**src/rtl/ntt_sched_if.sv**
```systemverilog
// ntt_sched_if -- handshake bundle between the NTT stage scheduler and its
// environment (AGU, butterfly memory banks, host control).
//
// Signals
//   start       host -> sched   one-cycle request to run a full transform
//   abort       host -> sched   cancel the transform in progress
//   agu_out_en  agu  -> sched   address-valid strobe
//   agu_done    agu  -> sched   end-of-transform pulse
//   agu_l       agu  -> sched   stage index the AGU is currently walking
//   agu_enable  sched -> agu    enable for the address generator
//   rd_en       sched -> banks  read strobe
//   wr_en       sched -> banks  write-back strobe, read strobe delayed by
//                               the butterfly pipeline latency
//   bank_sel    sched -> banks  ping-pong source-bank select
//   stage       sched -> host   current stage index
//   busy        sched -> host   transform in progress
//   done        sched -> host   one-cycle completion pulse
//   err         sched -> host   sticky protocol-error flag
//
// Modports: slave is the scheduler side, master is the environment side.

interface ntt_sched_if #(
    parameter int D_WIDTH = 16
);
    logic               start;
    logic               abort;
    logic               agu_out_en;
    logic               agu_done;
    logic [D_WIDTH-1:0] agu_l;
    logic               agu_enable;
    logic               rd_en;
    logic               wr_en;
    logic               bank_sel;
    logic [D_WIDTH-1:0] stage;
    logic               busy;
    logic               done;
    logic               err;

    modport master (
        output start, abort, agu_out_en, agu_done, agu_l,
        input  agu_enable, rd_en, wr_en, bank_sel, stage, busy, done, err
    );

    modport slave (
        input  start, abort, agu_out_en, agu_done, agu_l,
        output agu_enable, rd_en, wr_en, bank_sel, stage, busy, done, err
    );
endinterface

```
**src/rtl/ntt_sched.sv**
```systemverilog
// ntt_sched -- stage scheduler for a K-stage radix-2^RADIX_K1 NTT.
//
// Sequences K stages over a ping-pong bank pair. Each stage enables the AGU
// for 2^(LOGN-RADIX_K1) cycles, then drains the butterfly pipeline for
// PIPE_LAT+1 cycles so the last write-back of the stage retires before the
// bank roles swap. Read strobes follow the AGU address-valid strobe; write
// strobes are the read strobes delayed by PIPE_LAT cycles. AGU protocol
// violations raise a sticky err flag.
//
// Ports
//   clk    rising-edge clock
//   rst_n  synchronous active-low reset
//   bus    ntt_sched_if.slave (see interface header for signal list)
//
// State table
//   state   | meaning
//   --------+-----------------------------------------------------------
//   S_IDLE  | waiting for start; stage/bank_sel hold their last values
//   S_RUN   | AGU enabled, counting the butterfly issue cycles of a stage
//   S_DRAIN | AGU disabled, waiting for the pipeline to retire writes
//   S_DONE  | one-cycle completion pulse, then back to idle

module ntt_sched #(
    parameter int LOGN     = 12,
    parameter int RADIX_K1 = 4,
    parameter int K        = 3,
    parameter int PIPE_LAT = 4,
    parameter int D_WIDTH  = 16
) (
    input  logic        clk,
    input  logic        rst_n,
    ntt_sched_if.slave  bus
);

    localparam int RUN_W   = LOGN - RADIX_K1;
    localparam int RUN_CYC = 1 << RUN_W;
    // One spare bit above the larger of the two terminal counts.
    localparam int CNT_W   = ((RUN_W > 4) ? RUN_W : 4) + 1;

    localparam logic [CNT_W-1:0]   RUN_LAST   = CNT_W'(RUN_CYC - 1);
    localparam logic [CNT_W-1:0]   DRAIN_LAST = CNT_W'(PIPE_LAT);
    localparam logic [D_WIDTH-1:0] STAGE_LAST = D_WIDTH'(K - 1);

    typedef enum logic [1:0] {
        S_IDLE  = 2'd0,
        S_RUN   = 2'd1,
        S_DRAIN = 2'd2,
        S_DONE  = 2'd3
    } state_t;

    state_t               state_q, state_d;
    logic [CNT_W-1:0]     cnt_q, cnt_d;
    logic [D_WIDTH-1:0]   stage_q, stage_d;
    logic                 bank_q, bank_d;
    logic                 err_q, err_d;
    logic [PIPE_LAT-1:0]  sr_q, sr_d;

    logic                 agu_enable;
    logic                 busy;
    logic                 done;
    logic                 rd_en;
    logic                 start_acc;
    logic                 first_drain_last;
    logic                 viol;

    // ------------------------------------------------------------------
    // State and counter registers
    // ------------------------------------------------------------------
    always_ff @(posedge clk) begin
        if (!rst_n) begin
            state_q <= S_IDLE;
            cnt_q   <= '0;
            stage_q <= '0;
            bank_q  <= 1'b0;
            err_q   <= 1'b0;
            sr_q    <= '0;
        end else begin
            state_q <= state_d;
            cnt_q   <= cnt_d;
            stage_q <= stage_d;
            bank_q  <= bank_d;
            err_q   <= err_d;
            sr_q    <= sr_d;
        end
    end

    // ------------------------------------------------------------------
    // Next-state and datapath logic
    // ------------------------------------------------------------------
    always_comb begin
        state_d = state_q;
        unique case (state_q)
            S_IDLE: begin
                if (bus.start) begin
                    state_d = S_RUN;
                end
            end
            S_RUN: begin
                if (cnt_q == RUN_LAST) begin
                    state_d = S_DRAIN;
                end
            end
            S_DRAIN: begin
                if (cnt_q == DRAIN_LAST) begin
                    state_d = (stage_q == STAGE_LAST) ? S_DONE : S_RUN;
                end
            end
            S_DONE: begin
                state_d = S_IDLE;
            end
            default: begin
                state_d = S_IDLE;
            end
        endcase

        // Abort overrides every other transition.
        if (bus.abort && (state_q != S_IDLE)) begin
            state_d = S_IDLE;
        end
    end

    always_comb begin
        start_acc = (state_q == S_IDLE) && bus.start;

        // The counter restarts from zero on every state change, so one
        // counter serves both the RUN length and the DRAIN length.
        if ((state_d == state_q) && (state_q inside {S_RUN, S_DRAIN})) begin
            cnt_d = cnt_q + 1'b1;
        end else begin
            cnt_d = '0;
        end

        stage_d = stage_q;
        bank_d  = bank_q;
        if (start_acc) begin
            stage_d = '0;
            bank_d  = 1'b0;
        end else if ((state_q == S_DRAIN) && (state_d == S_RUN)) begin
            stage_d = stage_q + 1'b1;
            bank_d  = ~bank_q;
        end

        // The AGU must report done exactly on the first drain cycle of the
        // last stage, and never anywhere else.
        first_drain_last = (state_q == S_DRAIN) && (cnt_q == '0) &&
                           (stage_q == STAGE_LAST);
        viol = ((state_q == S_RUN) && (bus.agu_l != stage_q)) ||
               (bus.agu_done != first_drain_last);

        if (start_acc) begin
            err_d = 1'b0;
        end else begin
            err_d = err_q | viol;
        end

        // Write-strobe delay line; abort flushes in-flight strobes.
        sr_d = '0;
        if (!bus.abort) begin
            sr_d[0] = rd_en;
            for (int i = 1; i < PIPE_LAT; i++) begin
                sr_d[i] = sr_q[i-1];
            end
        end
    end

    // ------------------------------------------------------------------
    // Output decode
    // ------------------------------------------------------------------
    always_comb begin
        agu_enable = 1'b0;
        busy       = 1'b1;
        done       = 1'b0;
        unique case (state_q)
            S_IDLE:  busy       = 1'b0;
            S_RUN:   agu_enable = 1'b1;
            S_DONE:  done       = 1'b1;
            default: ;
        endcase
        rd_en = bus.agu_out_en & busy;
    end

    assign bus.agu_enable = agu_enable;
    assign bus.busy       = busy;
    assign bus.done       = done;
    assign bus.rd_en      = rd_en;
    assign bus.wr_en      = sr_q[PIPE_LAT-1];
    assign bus.bank_sel   = bank_q;
    assign bus.stage      = stage_q;
    assign bus.err        = err_q;

endmodule
```
**src/flat_wrapper.sv**
```systemverilog
// flat-port wrapper written by rule: the top's interface ports become plain ports
module ntt_sched_flat 
#(
    parameter int LOGN     = 12,
    parameter int RADIX_K1 = 4,
    parameter int K        = 3,
    parameter int PIPE_LAT = 4,
    parameter int D_WIDTH  = 16
)
  (clk, rst_n, bus_start, bus_abort, bus_agu_out_en, bus_agu_done, bus_agu_l, bus_agu_enable, bus_rd_en, bus_wr_en, bus_bank_sel, bus_stage, bus_busy, bus_done, bus_err);
  ntt_sched_if #(.D_WIDTH(D_WIDTH)) bus_i ();
  input  logic clk;
  input  logic rst_n;
  input wire logic [$bits(bus_i.start)-1:0] bus_start;
  input wire logic [$bits(bus_i.abort)-1:0] bus_abort;
  input wire logic [$bits(bus_i.agu_out_en)-1:0] bus_agu_out_en;
  input wire logic [$bits(bus_i.agu_done)-1:0] bus_agu_done;
  input wire logic [$bits(bus_i.agu_l)-1:0] bus_agu_l;
  output wire logic [$bits(bus_i.agu_enable)-1:0] bus_agu_enable;
  output wire logic [$bits(bus_i.rd_en)-1:0] bus_rd_en;
  output wire logic [$bits(bus_i.wr_en)-1:0] bus_wr_en;
  output wire logic [$bits(bus_i.bank_sel)-1:0] bus_bank_sel;
  output wire logic [$bits(bus_i.stage)-1:0] bus_stage;
  output wire logic [$bits(bus_i.busy)-1:0] bus_busy;
  output wire logic [$bits(bus_i.done)-1:0] bus_done;
  output wire logic [$bits(bus_i.err)-1:0] bus_err;
  assign bus_i.start = bus_start;
  assign bus_i.abort = bus_abort;
  assign bus_i.agu_out_en = bus_agu_out_en;
  assign bus_i.agu_done = bus_agu_done;
  assign bus_i.agu_l = bus_agu_l;
  assign bus_agu_enable = bus_i.agu_enable;
  assign bus_rd_en = bus_i.rd_en;
  assign bus_wr_en = bus_i.wr_en;
  assign bus_bank_sel = bus_i.bank_sel;
  assign bus_stage = bus_i.stage;
  assign bus_busy = bus_i.busy;
  assign bus_done = bus_i.done;
  assign bus_err = bus_i.err;
  ntt_sched #(.LOGN(LOGN), .RADIX_K1(RADIX_K1), .K(K), .PIPE_LAT(PIPE_LAT), .D_WIDTH(D_WIDTH)) u_core (.clk(clk), .rst_n(rst_n), .bus(bus_i));
endmodule
```
**config.mk**
```make
export PLATFORM = ihp-sg13g2
export DESIGN_NAME = ntt_sched_flat
export DESIGN_NICKNAME = d
export VERILOG_FILES = /design/src/rtl/ntt_sched_if.sv /design/src/rtl/ntt_sched.sv /design/src/flat_wrapper.sv
export SDC_FILE = /design/constraint.sdc
export NUM_CORES = 1
export LEC_CHECK = 0
export BUFFER_PORTS_ARGS = -buffer_cell sg13g2_buf_2
export CAP_MARGIN = 20
export CORE_MARGIN = 24
export CORE_UTILIZATION = 59
export DETAILED_ROUTE_END_ITERATION = 12
export PLACE_DENSITY = 0.87
export SYNTH_ARGS = -nofsm -noshare
export SYNTH_HDL_FRONTEND = slang
export SYNTH_SLANG_ARGS = --single-unit
```
**constraint.sdc**
```tcl
create_clock -name clk -period 2 [get_ports clk]
set_clock_uncertainty 0.05 [all_clocks]
set_input_delay 0.2 -clock clk [delete_from_list [all_inputs] [get_ports clk]]
set_output_delay 0.2 -clock clk [all_outputs]
set_load 0.03 [all_outputs]
```
## Word-level counts from Yosys, hierarchy flattened

Cells that the tools add are included.

| cells by class | value |
|---|---|
| add/sub/neg operators | 2 |
| equal/unequal tests | 10 |
| muxes and demuxes | 9 |
| bitwise logic cells | 4 |
| reductions and logical operators | 15 |

Operators by type and width:

| operator | number |
|---|---|
| adder 16 x 1 -> 16 bit, second input constant | 1 |
| equality test 16 x 2 -> 1 bit, second input constant | 1 |
| inequality test 16 bit | 1 |
| two-way mux 2 bit | 5 |
| adder 9 x 1 -> 9 bit, second input constant | 1 |
| equality test 9 x 3 -> 1 bit, second input constant | 1 |
| equality test 9 x 8 -> 1 bit, second input constant | 1 |
| zero test 9 bit | 1 |
| case mux 2 bit (4 select lines) | 1 |
| logical AND 1 bit | 7 |
| equality test 2 x 1 -> 1 bit, second input constant | 2 |
| equality test 2 bit, second input constant | 2 |
| nonzero test 2 bit | 2 |
| OR reduction 2 bit | 2 |
| two-way mux 1 bit | 3 |
| equality test 2 bit | 1 |
| zero test 2 bit | 1 |
| inverter 1 bit | 2 |
| AND reduction 2 bit | 1 |
| AND 1 bit | 1 |
| logical OR 1 bit | 1 |
| inequality test 1 bit | 1 |
| bitwise OR 1 bit | 1 |

| word-level totals | value |
|---|---|
| register bits after elaboration | 33 |
| bits of input ports | 22 |
| output and inout bits | 23 |
| word-level logic and storage cells | 46 |

## Depth between registers and ports, before layout

Gate-level depths: netlist (run 1).

| logic depth | value |
|---|---|
| depth in word-level cells | 8 |
| gate-level depth with buffers | 7 |
| gate-level depth less buffers | 5 |

## Worst setup path after synthesis (run 1)

Ideal clock, no wire load.

| timing path | value |
|---|---|
| path type | reg2reg |
| start point | reg u_core.stage_q[0] (netlist: u_core.bus.stage[0]) |
| end point | reg u_core.stage_q[15] (netlist: u_core.bus.stage[15]) |
| library setup time | 118 ps |
| arrival | 1231 ps |
| required time | 1832 ps |
| path slack | 601 ps |
| stages on the path, launching flop included | 7 |
| path buffers | 1 |
| period minus slack after synthesis | 1399 ps |
| cells stage by stage | dfrbpq_1 and4_1 buf_8 nand3_1 nor4_2 nand3_1 mux2_1 |

| on the way | value |
|---|---|
| longest elaborated chain between the ends | 7 |
| elaborated cells on any way between the ends | 8 |
| those cells by class | add/sub: 1; eq/ne: 2; mux: 4; reduce/logical: 1 |

Ends and longest elaborated chain:

| element | line | RTL |
|---|---|---|
| from (decl) | ntt_sched.sv:53 | `logic [D_WIDTH-1:0] stage_q, stage_d;` |
| from (signal assigned) | ntt_sched.sv:80 | `stage_q <= stage_d;` |
| equality test 16 x 2 -> 1 bit | ntt_sched.sv:105 | `state_d = (stage_q == STAGE_LAST) ? S_DONE : S_RUN;` |
| two-way mux 2 bit | ntt_sched.sv:105 |  |
| two-way mux 2 bit | ntt_sched.sv:104 | `if (cnt_q == DRAIN_LAST) begin` |
| case mux 2 bit (4 select lines) | ntt_sched.sv:92 | `unique case (state_q)` |
| two-way mux 2 bit | ntt_sched.sv:117 | `if (bus.abort && (state_q != S_IDLE)) begin` |
| equality test 2 x 1 -> 1 bit | ntt_sched.sv:138 | `end else if ((state_q == S_DRAIN) && (state_d == S_RUN)) begin` |
| logical AND 1 bit | ntt_sched.sv:138 |  |

Several ways; a longest one is shown, not always the timed one.
A chain may end at the register's enable or synchronous reset.

## Final worst setup path (run 1)

| timing path | value |
|---|---|
| start point | reg u_core.state_q[1] |
| end point | reg u_core.stage_q[3] (netlist: u_core.bus.stage[3]) |

| on the way | value |
|---|---|
| longest elaborated chain between the ends | 5 |
| elaborated cells on any way between the ends | 15 |
| those cells by class | eq/ne: 4; mux: 5; reduce/logical: 6 |

Ends and longest elaborated chain:

| element | line | RTL |
|---|---|---|
| from (decl) | ntt_sched.sv:51 | `state_t state_q, state_d;` |
| from (signal assigned) | ntt_sched.sv:78 | `state_q <= state_d;` |
| equality test 2 bit (tied with other cells) | ntt_sched.sv:92 |  |
| case mux 2 bit (4 select lines) or logical AND 1 bit (tied branches) | ntt_sched.sv:92, ntt_sched.sv:117 |  |
| two-way mux 2 bit | ntt_sched.sv:117 |  |
| equality test 2 x 1 -> 1 bit | ntt_sched.sv:138 |  |
| logical AND 1 bit | ntt_sched.sv:138 |  |

Several ways; a longest one is shown, not always the timed one.

==> results of run 1 <==
==> worst max-delay path: stages, from the launching register on <==
cell and delay (ns):
sg13g2_dfrbpq_1 0.20, sg13g2_nor2b_1 0.18, sg13g2_nand2b_1 0.23, sg13g2_or2_1 0.22
sg13g2_buf_1 0.15, sg13g2_nor4_1 0.18, sg13g2_mux2_1 0.19
==> metal layers <==
metal,vias up,share of wire,wire (µm),GRT usage
Metal5,-,0,0,0
Metal4,0,0.012,80,0
Metal3,23,0.40,2620,0.0864
Metal2,694,0.59,3900,0.167
Metal1,879,-,-,-
==> layout make-up <==
class | count | share of cell area
Multi-Input combinational cell | 158 | 0.407
Sequential cell | 33 | 0.382
Timing Repair Buffer | 51 | 0.106
Tie cell | 33 | 0.0565
Clock buffer | 9 | 0.0308
Clock inverter | 7 | 0.00899
Inverter | 7 | 0.00899
==> flip-flops by register name, indices dropped and copies added (netlist names) <==
| name | count |
|---|---|
| u_core.sr_q | 4 |
| u_core.bus.stage | 16 |
| u_core.bus.bank_sel | 1 |
| u_core.cnt_q | 9 |
| u_core.bus.err | 1 |
| u_core.state_q | 2 |
==> power groups by stage <==
stage | sequential [mW] | combinational (mW) | clock, mW
5_1_grt | 0.897 | 0.0721 | 0.384
3_5_place_dp | 0.908 | 0.0643 | 0
6_report | 0.897 | 0.0650 | 0.346
3_3_place_gp | 0.908 | 0.0627 | 0
4_1_cts | 0.897 | 0.0644 | 0.357
2_1_floorplan | 0.909 | 0.0348 | 0
==> final timing paths <==
kind	startpoint	end	slack (ns)	cells after the start
min reg2reg	u_core.sr_q[1]	u_core.sr_q[2]	0.21	1
min	rst_n	u_core.state_q[0]	0.08	2
max reg2reg	u_core.state_q[1]	u_core.bus.stage[3]	0.48	6
max	u_core.state_q[1]	u_core.bus.stage[3]	0.48	6
==> logic make-up after synthesis <==
family	share of synthesized area
mux	0.0473
buf+inv	0.0295
simple gates	0.291
flops	0.469
xor+xnor	0.126
compound gates	0.0347
other cells	0.00210
==> per-stage QoR <==
stage	std cells	util	hold WS (ns)
6_report	298	0.773	0.0830
5_1_grt	298	0.773	0.0572
4_1_cts	298	0.773	0.0708
3_5_place_dp	282	0.742	0.199
3_3_place_gp	282	0.742	0.197
2_1_floorplan	236	-	0.194
==> synth_stat cells (all sizes together) <==
library cell,n,area share
a221oi,1,0.0042
a22oi,1,0.0031
nor2b,3,0.0079
or3,2,0.0079
nand2,11,0.023
xnor2,10,0.042
a21oi,7,0.018
mux2,9,0.047
nand4,6,0.019
a21o,1,0.0037
nand3b,1,0.0037
and2,17,0.045
nor2,28,0.059
nor4,16,0.060
and3,1,0.0037
o21ai,2,0.0053
xor2,20,0.084
dfrbpq,33,0.47
nand3,8,0.021
buf,5,0.018
inv,7,0.011
nand2b,2,0.0053
tiehi,1,0.0021
or2,1,0.0026
and4,3,0.013
nor3,8,0.021
==> flow_summary.ini, run 1 <==
[run_status]
result_of_the_run = completed

[timing]
final.setup.tns_ns = 0
rsz0062_at_grt = false
max_freq_mhz = 659
worst_slew_margin_rel = 0.863
setup-violations-final = 0
worst_max_slew_pin_slew_ns = 0.342
fin_crit_sh = 0.759
worst_slack_ns = 0.481
final-hold-violation-count = 0
timing.final.max_slew_violations = 0
max_fanout_violation_count = 0
final.min_clock_period_ns = 1.52

[floorplan]
dieHeight_um = 124
placementRows = 19
n_tap_cell = 0
die_width_um = 124
floorplan.initialDensity = 0.629
num_io_pins = 45
die_area_um2 = 15500
coreArea_um2 = 5480

[layout]
nNetsFinal = 315
most_frequent_cells_in_the_layout = sg13g2_buf_2, sg13g2_dfrbpq_1, sg13g2_tiehi
multiInputGateArea_um2 = 1720
area_delta_synth_final_pct = 22.8
post_route_cells_drive_above_1_share = 0.191
stdcell_area_um2 = 4240
sequential_cell_area_um2 = 1620
antenna_cells = 0
layout.cells.most_common = sg13g2_buf_2
fillCellCount = 256

[grt]
via_count_of_the_first_global_routing_pass = 1639
antenna_violations_before_repair = 0
grt_pass1_wl_mm = 10.5
largest_net_degree_at_the_start_of_global_routing = 9
globalRouteOverflowTotal = 0
gr-usage-all-layers = 0.0609

[power]
total_switching_power_mw = 0.212
sequentialPowerShare = 0.686
pwr_density_cell_nw_per_um2 = 309
netSwitchingFraction = 0.162
pwr-share-clk = 0.265
part_of_the_total_power_dissipated_in_combinational_logic = 0.050
vdd_drop_max_mv = 2.57
power.leakage_nw = 94.9
internal_power_mw = 1.10
finalPower_mw = 1.31

[route]
detail_route_antenna_nets = 0
post_drt_via_cell_ratio = 5.36
dr_total_vias = 1596
drcViolationCount = 0
routed_wire_length_per_instance_um = 22.1
wl_mm = 6.60
first_iter_violations = 103
detailedRoute.firstPassIterationCount = 4

[clock_network]
cts_sinks = 33
clk_transition_reported_paths_ns = 0.04
clock_latency_ns = 0.23
cts_tree = built
cts_buffer_depth = 2
cts_setup_buffers = 0
root_buffer = sg13g2_buf_4
cts_buffers = 9
post_cts.resized_instances = 0
cts.hold.buffers_added = 0
htree_num_levels = 3

[placement]
detailedPlace.worstSlack_ns = 0.516
placed_area_um2 = 4070
hpwlAfterDp_mm = 5.36
place.port_buffers = 44
globalplace.congestion = 0.560

[logic_synthesis]
ys_seq_area_frac = 0.469
synth.cell_area_um2 = 3450
ffs_latches_synth = 33
ys_warn_count = 1
syn_inst = 204
synth_cell_types = 31
post_synth.cell_area_avg_um2 = 16.9

[worst_setup_path]
critPathArrivalTime_ns = 1.58
critical_path.endpoint_type = flop
critPathMaxFanout = 7
critPathKind = reg -> reg
worst_setup_path_start_kind = flop
cp_data_required_time_ns = 2.06

[job]
timing.max_cap.violations = 0

[worst_hold_path]
timing.hold.worst.class = in -> reg
(Power assumes the default switching activity.)
==> run 2, diff against run 1 <==
--- a/config.mk
+++ b/config.mk
@@ -8,9 +8,9 @@
 export BUFFER_PORTS_ARGS = -buffer_cell sg13g2_buf_2
 export CAP_MARGIN = 20
 export CORE_MARGIN = 24
-export CORE_UTILIZATION = 59
+export CORE_UTILIZATION = 50
 export DETAILED_ROUTE_END_ITERATION = 12
-export PLACE_DENSITY = 0.87
+export PLACE_DENSITY = 0.78
 export SYNTH_ARGS = -nofsm -noshare
 export SYNTH_HDL_FRONTEND = slang
 export SYNTH_SLANG_ARGS = --single-unit
==> constraint.sdc (replaced) <==
create_clock -name clk -period 1.3 [get_ports clk]
set_clock_uncertainty 0.05 [all_clocks]
set_input_delay 0.13 -clock clk [delete_from_list [all_inputs] [get_ports clk]]
set_output_delay 0.13 -clock clk [all_outputs]
set_load 0.03 [all_outputs]
==> run 2 against run 1 <==
- combinational power grew 66%
- utilization shrank 5.8 points
- via count grew 5.4%
- die area grew 11%
- non-clock buffer count grew 35
- global-route usage shrank 0.24 points
- first-iteration DRC count grew 17%
- sequential share of layout area shrank 3.4 points
- worst hold slack is essentially flat
- final cell count grew 12%
- critical path depth is the same
==> flow_summary.ini, run 2 (synthesis results as in run 1) <==
[run_status]
result_of_the_run = completed

[power]
vdd_drop_max_mv = 3.02
pwr_density_cell_nw_per_um2 = 430
finalPower_mw = 2.03
power.leakage_nw = 143

[route]
routed.top_layer = Metal5
metal2_length_mm = 4.31
detailroute.wirelength.metal4_um = 226
post_drt_via_cell_ratio = 5.05
routed-wl-metal3_mm = 2.82
detailedRoute.firstPassIterationCount = 4
dr_total_vias = 1682
wl_mm = 7.37
detail_route_antenna_nets = 0
routed_wire_length_per_instance_um = 22.1
drcViolationCount = 0
first_iter_violations = 120

[clock_network]
cts_tree = built
cts_buffers = 9
htree_num_levels = 3
root_buffer = sg13g2_buf_4
clk_transition_reported_paths_ns = 0.04
clock_latency_ns = 0.22
cts_sinks = 33
cts_buffer_depth = 2

[layout]
finalNonFillerCells = 333
post_route_cells_drive_above_1_share = 0.270
largest_reg_flops = 16
nNetsFinal = 350
most_frequent_cells_in_the_layout = sg13g2_buf_2, sg13g2_tiehi, sg13g2_buf_1
area_delta_synth_final_pct = 36.7
antenna_cells = 0
layout.cells.most_common = sg13g2_buf_2

[worst_setup_path]
worst_setup_path_start_kind = flop
cp_data_required_time_ns = 1.36
critPathKind = reg -> reg
crit_slowest_cell = sg13g2_dfrbpq_2
worst_path_dominant_cell_family = simple AND/OR/NAND/NOR gates
critical_path.cell_chain = and4_1, nand3_1, buf_2, nor4_2, nand3_1, mux2_1
critPathMostFrequentCell = sg13g2_nand3_1
critical_path.endpoint_type = flop
critPathArrivalTime_ns = 1.30
critPathMaxFanout = 6
bufs_and_invs_on_worst_path = 1
worst_path_largest_cell_delay_ns = 0.23

[grt]
gr-usage-all-layers = 0.0586
globalRouteOverflowTotal = 0
antenna_violations_before_repair = 0
largest_net_degree_at_the_start_of_global_routing = 9
grt_pass1_wl_mm = 11.2
via_count_of_the_first_global_routing_pass = 1743

[placement]
placed_cells = 305
globalplace.congestion = 0.569
place.port_buffers = 44
hpwlAfterDp_mm = 5.60
detailedPlace.worstSlack_ns = -0.00510

[floorplan]
dieHeight_um = 131
coreArea_um2 = 6590
n_tap_cell = 0
die_area_um2 = 17200
num_io_pins = 45
placementRows = 21
floorplan.initialDensity = 0.523
die_width_um = 131

[timing]
worst_slew_margin_rel = 0.876
final-hold-violation-count = 0
rsz0062_at_grt = true
setup-violations-final = 0
final.setup.tns_ns = 0
timing.final.max_slew_violations = 0
hold_ws_ns = 0.0834
worst_max_slew_pin_slew_ns = 0.310
max_fanout_violation_count = 0
max_freq_mhz = 807
final.min_clock_period_ns = 1.24
worst_slack_ns = 0.0604
fin_crit_sh = 0.954

[worst_hold_path]
timing.hold.worst.class = in -> reg

[job]
timing.max_cap.violations = 0
[run 2: where the power goes]
| group | total (mW) | internal [mW] | switching [mW] |
|---|---|---|---|
| logic | 0.108 | 0.0466 | 0.0613 |
| clock network | 0.537 | 0.270 | 0.268 |
| registers | 1.38 | 1.38 | 0.00284 |
| total | 2.03 | 1.70 | 0.332 |
[run 2: worst paths after layout]
check / end / slack (ns) / cells past startpoint / start
max: u_core.bus.stage[15] / 0.06 / 6 / u_core.bus.stage[2]
min: u_core.bus.err / 0.08 / 3 / bus_agu_done
max reg2reg: u_core.bus.stage[15] / 0.06 / 6 / u_core.bus.stage[2]
min reg2reg: u_core.sr_q[3] / 0.21 / 1 / u_core.sr_q[2]
[run 2: final cells by class]
type | instances | area [µm²]
multi-input cells | 158 | 1840
tie cells | 33 | 240
clock inverters | 7 | 38.1
clock buffers | 9 | 131
inverters | 7 | 38.1
flip-flops and latches | 33 | 1640
repair buffers | 86 | 787
fillers | 314 | 1880
[run 2: metal layers]
layer	GRT usage	vias up
Metal1	-	954
Metal2	0.165	691
Metal3	0.0798	35
Metal4	0	2
Metal5	0	-
[run 2: worst reg2reg max path, stage delays in order (launching register included)]
cell             delay (ns)
sg13g2_dfrbpq_2        0.23
sg13g2_and4_1          0.17
sg13g2_nand3_1         0.11
sg13g2_buf_2           0.12
sg13g2_nor4_2          0.18
sg13g2_nand3_1         0.11
sg13g2_mux2_1          0.15
[run 2: per-stage QoR]
step	utilization	cell area (µm²)
2_1_floorplan	-	3690
3_3_place_gp	0.647	4270
3_5_place_dp	0.647	4270
4_1_cts	0.676	4450
5_1_grt	0.715	4710
6_report	0.715	4710
[run 2: timing repair]
action	in CTS	in global routing
setup buffers	0	10
gates resized for setup	3	25
endpoints found under the hold margin	0	2
pin swaps	1	10
setup endpoints to repair	2	15
hold buffers	0	2
==> run 3, diff against run 2 <==
--- a/config.mk
+++ b/config.mk
@@ -7,7 +7,7 @@
 export LEC_CHECK = 0
 export BUFFER_PORTS_ARGS = -buffer_cell sg13g2_buf_2
 export CAP_MARGIN = 20
-export CORE_MARGIN = 24
+export CORE_MARGIN = 30
 export CORE_UTILIZATION = 50
 export DETAILED_ROUTE_END_ITERATION = 12
 export PLACE_DENSITY = 0.78
==> run 3 against run 2 <==
- clock power is 2% lower
- register-to-register slack about the same
- routed wire length up 1.2%
- final area fell by 2.9%
- maximum frequency is 0.14% higher
- critical endpoint is now u_core.bus.stage[8]
- global-route usage fell by 0.66 points
==> flow_summary.ini, run 3 (synthesis results as in run 1) <==
[layout]
multiInputGateArea_um2 = 1790
fillCellCount = 329
antenna_cells = 0
stdcell_area_um2 = 4580
area_delta_synth_final_pct = 32.7
utilization = 0.699
layout.cells.most_common = sg13g2_buf_2
largest_reg_flops = 16
nNetsFinal = 346
post_route_cells_drive_above_1_share = 0.237
finalNonFillerCells = 329
most_frequent_cells_in_the_layout = sg13g2_buf_2, sg13g2_tiehi, sg13g2_nor2_1, sg13g2_buf_1, sg13g2_dfrbpq_1
sequential_cell_area_um2 = 1630

[grt]
grt_pass1_wl_mm = 11.4
globalRouteOverflowTotal = 0
gr-usage-all-layers = 0.0520
via_count_of_the_first_global_routing_pass = 1760
antenna_violations_before_repair = 0
largest_net_degree_at_the_start_of_global_routing = 9

[route]
first_iter_violations = 86
detailedRoute.firstPassIterationCount = 4
wl_mm = 7.45
drcViolationCount = 0
dr_total_vias = 1704
detail_route_antenna_nets = 0
routed_wire_length_per_instance_um = 22.6
post_drt_via_cell_ratio = 5.18

[clock_network]
cts_tree = built
cts_sinks = 33
cts_buffer_depth = 2
cts_buffers = 9
htree_num_levels = 3
clk_transition_reported_paths_ns = 0.04
clock_latency_ns = 0.23
root_buffer = sg13g2_buf_4

[timing]
worst_slack_ns = 0.0621
setup-violations-final = 0
worst_slew_margin_rel = 0.853
max_freq_mhz = 808
final.setup.tns_ns = 0
final-hold-violation-count = 0
fin_crit_sh = 0.952
final.min_clock_period_ns = 1.24
rsz0062_at_grt = true
max_fanout_violation_count = 0
worst_max_slew_pin_slew_ns = 0.369
timing.final.max_slew_violations = 0

[placement]
hpwlAfterDp_mm = 6.12
placed_cells = 308
placed_area_um2 = 4290
detailedPlace.worstSlack_ns = 0.0293
place.port_buffers = 44
globalplace.congestion = 0.559

[worst_setup_path]
r2r.worst_path.cells = 6
critical_path.endpoint_type = flop
worst_setup_path_start_kind = flop
critPathKind = reg -> reg
critPathMaxFanout = 5
cp_data_required_time_ns = 1.36
critPathArrivalTime_ns = 1.30

[run_status]
result_of_the_run = completed

[floorplan]
placementRows = 21
num_io_pins = 45
n_tap_cell = 0
dieHeight_um = 143
coreArea_um2 = 6550
die_area_um2 = 20500
floorplan.initialDensity = 0.526
die_width_um = 143

[power]
pwr_density_cell_nw_per_um2 = 440
power.leakage_nw = 144
vdd_drop_max_mv = 5.39

[worst_hold_path]
timing.hold.worst.class = in -> reg
timing.hold.worst_path_depth = 2

[job]
timing.max_cap.violations = 0
[run 3: cell types whose count changed in the layout (fill, tap and decap cells not counted), moves of 3 or more]
cell / change
sg13g2_dfrbpq_2: -6
sg13g2_buf_4: -3
sg13g2_nor4_2: -3
sg13g2_nor4_1: +3
sg13g2_nor3_1: +3
sg13g2_buf_1: -4
sg13g2_buf_2: +5
sg13g2_nor3_2: -3
sg13g2_dfrbpq_1: +6
[run 3: path summary, 6_finish.rpt]
path / start / endpoint / slack, ns
worst max-delay path: u_core.cnt_q[6] / u_core.bus.stage[8] / 0.06
worst min-delay path: bus_abort / u_core.state_q[1] / 0.03
worst max register to register: u_core.cnt_q[6] / u_core.bus.stage[8] / 0.06
worst min register to register: u_core.sr_q[2] / u_core.sr_q[3] / 0.21
[run 3: final cells by class]
class / instances / area share
inverter: 7 / 0.00832
tie: 33 / 0.0523
sequential: 33 / 0.355
clock buffer: 9 / 0.0285
clock inverter: 7 / 0.00832
timing repair buffer: 82 / 0.157
multi-input combinational: 158 / 0.390
[run 3: worst max-delay path, stage by stage (launching register included)]
cell,delay [ns]
sg13g2_dfrbpq_1,0.21
sg13g2_nor4_2,0.16
sg13g2_nand3_1,0.12
sg13g2_or2_1,0.16
sg13g2_buf_2,0.12
sg13g2_nor3_1,0.13
sg13g2_mux2_1,0.18
[run 3: where the power goes]
group          internal (mW)  switching [mW]  total (mW)
sequential              1.38         0.00252        1.38
clock                  0.269           0.257       0.526
combinational         0.0458          0.0614       0.107
[run 3: layer usage]
layer	routed length [µm]	vias to the layer above	global-route usage
Metal1	-	951	-
Metal2	4560	735	0.145
Metal3	2790	18	0.0715
Metal4	101	0	0
Metal5	0	-	0
[run 3: per-stage QoR]
stage                     hold slack, ns  power (mW)
after floorplan                    0.161        1.45
after global placement             0.198        1.50
after detailed placement           0.200        1.50
after CTS                        0.00993        2.02
after global routing             0.00906        2.08
final                             0.0259        2.01
[run 3: what timing repair did]
action                                  4_1_cts  5_1_grt
hold endpoints to repair                      0        1
hold buffers                                  0        1
resized for setup                             0       13
setup buffers                                 0        4
endpoints found under the setup margin        0       22
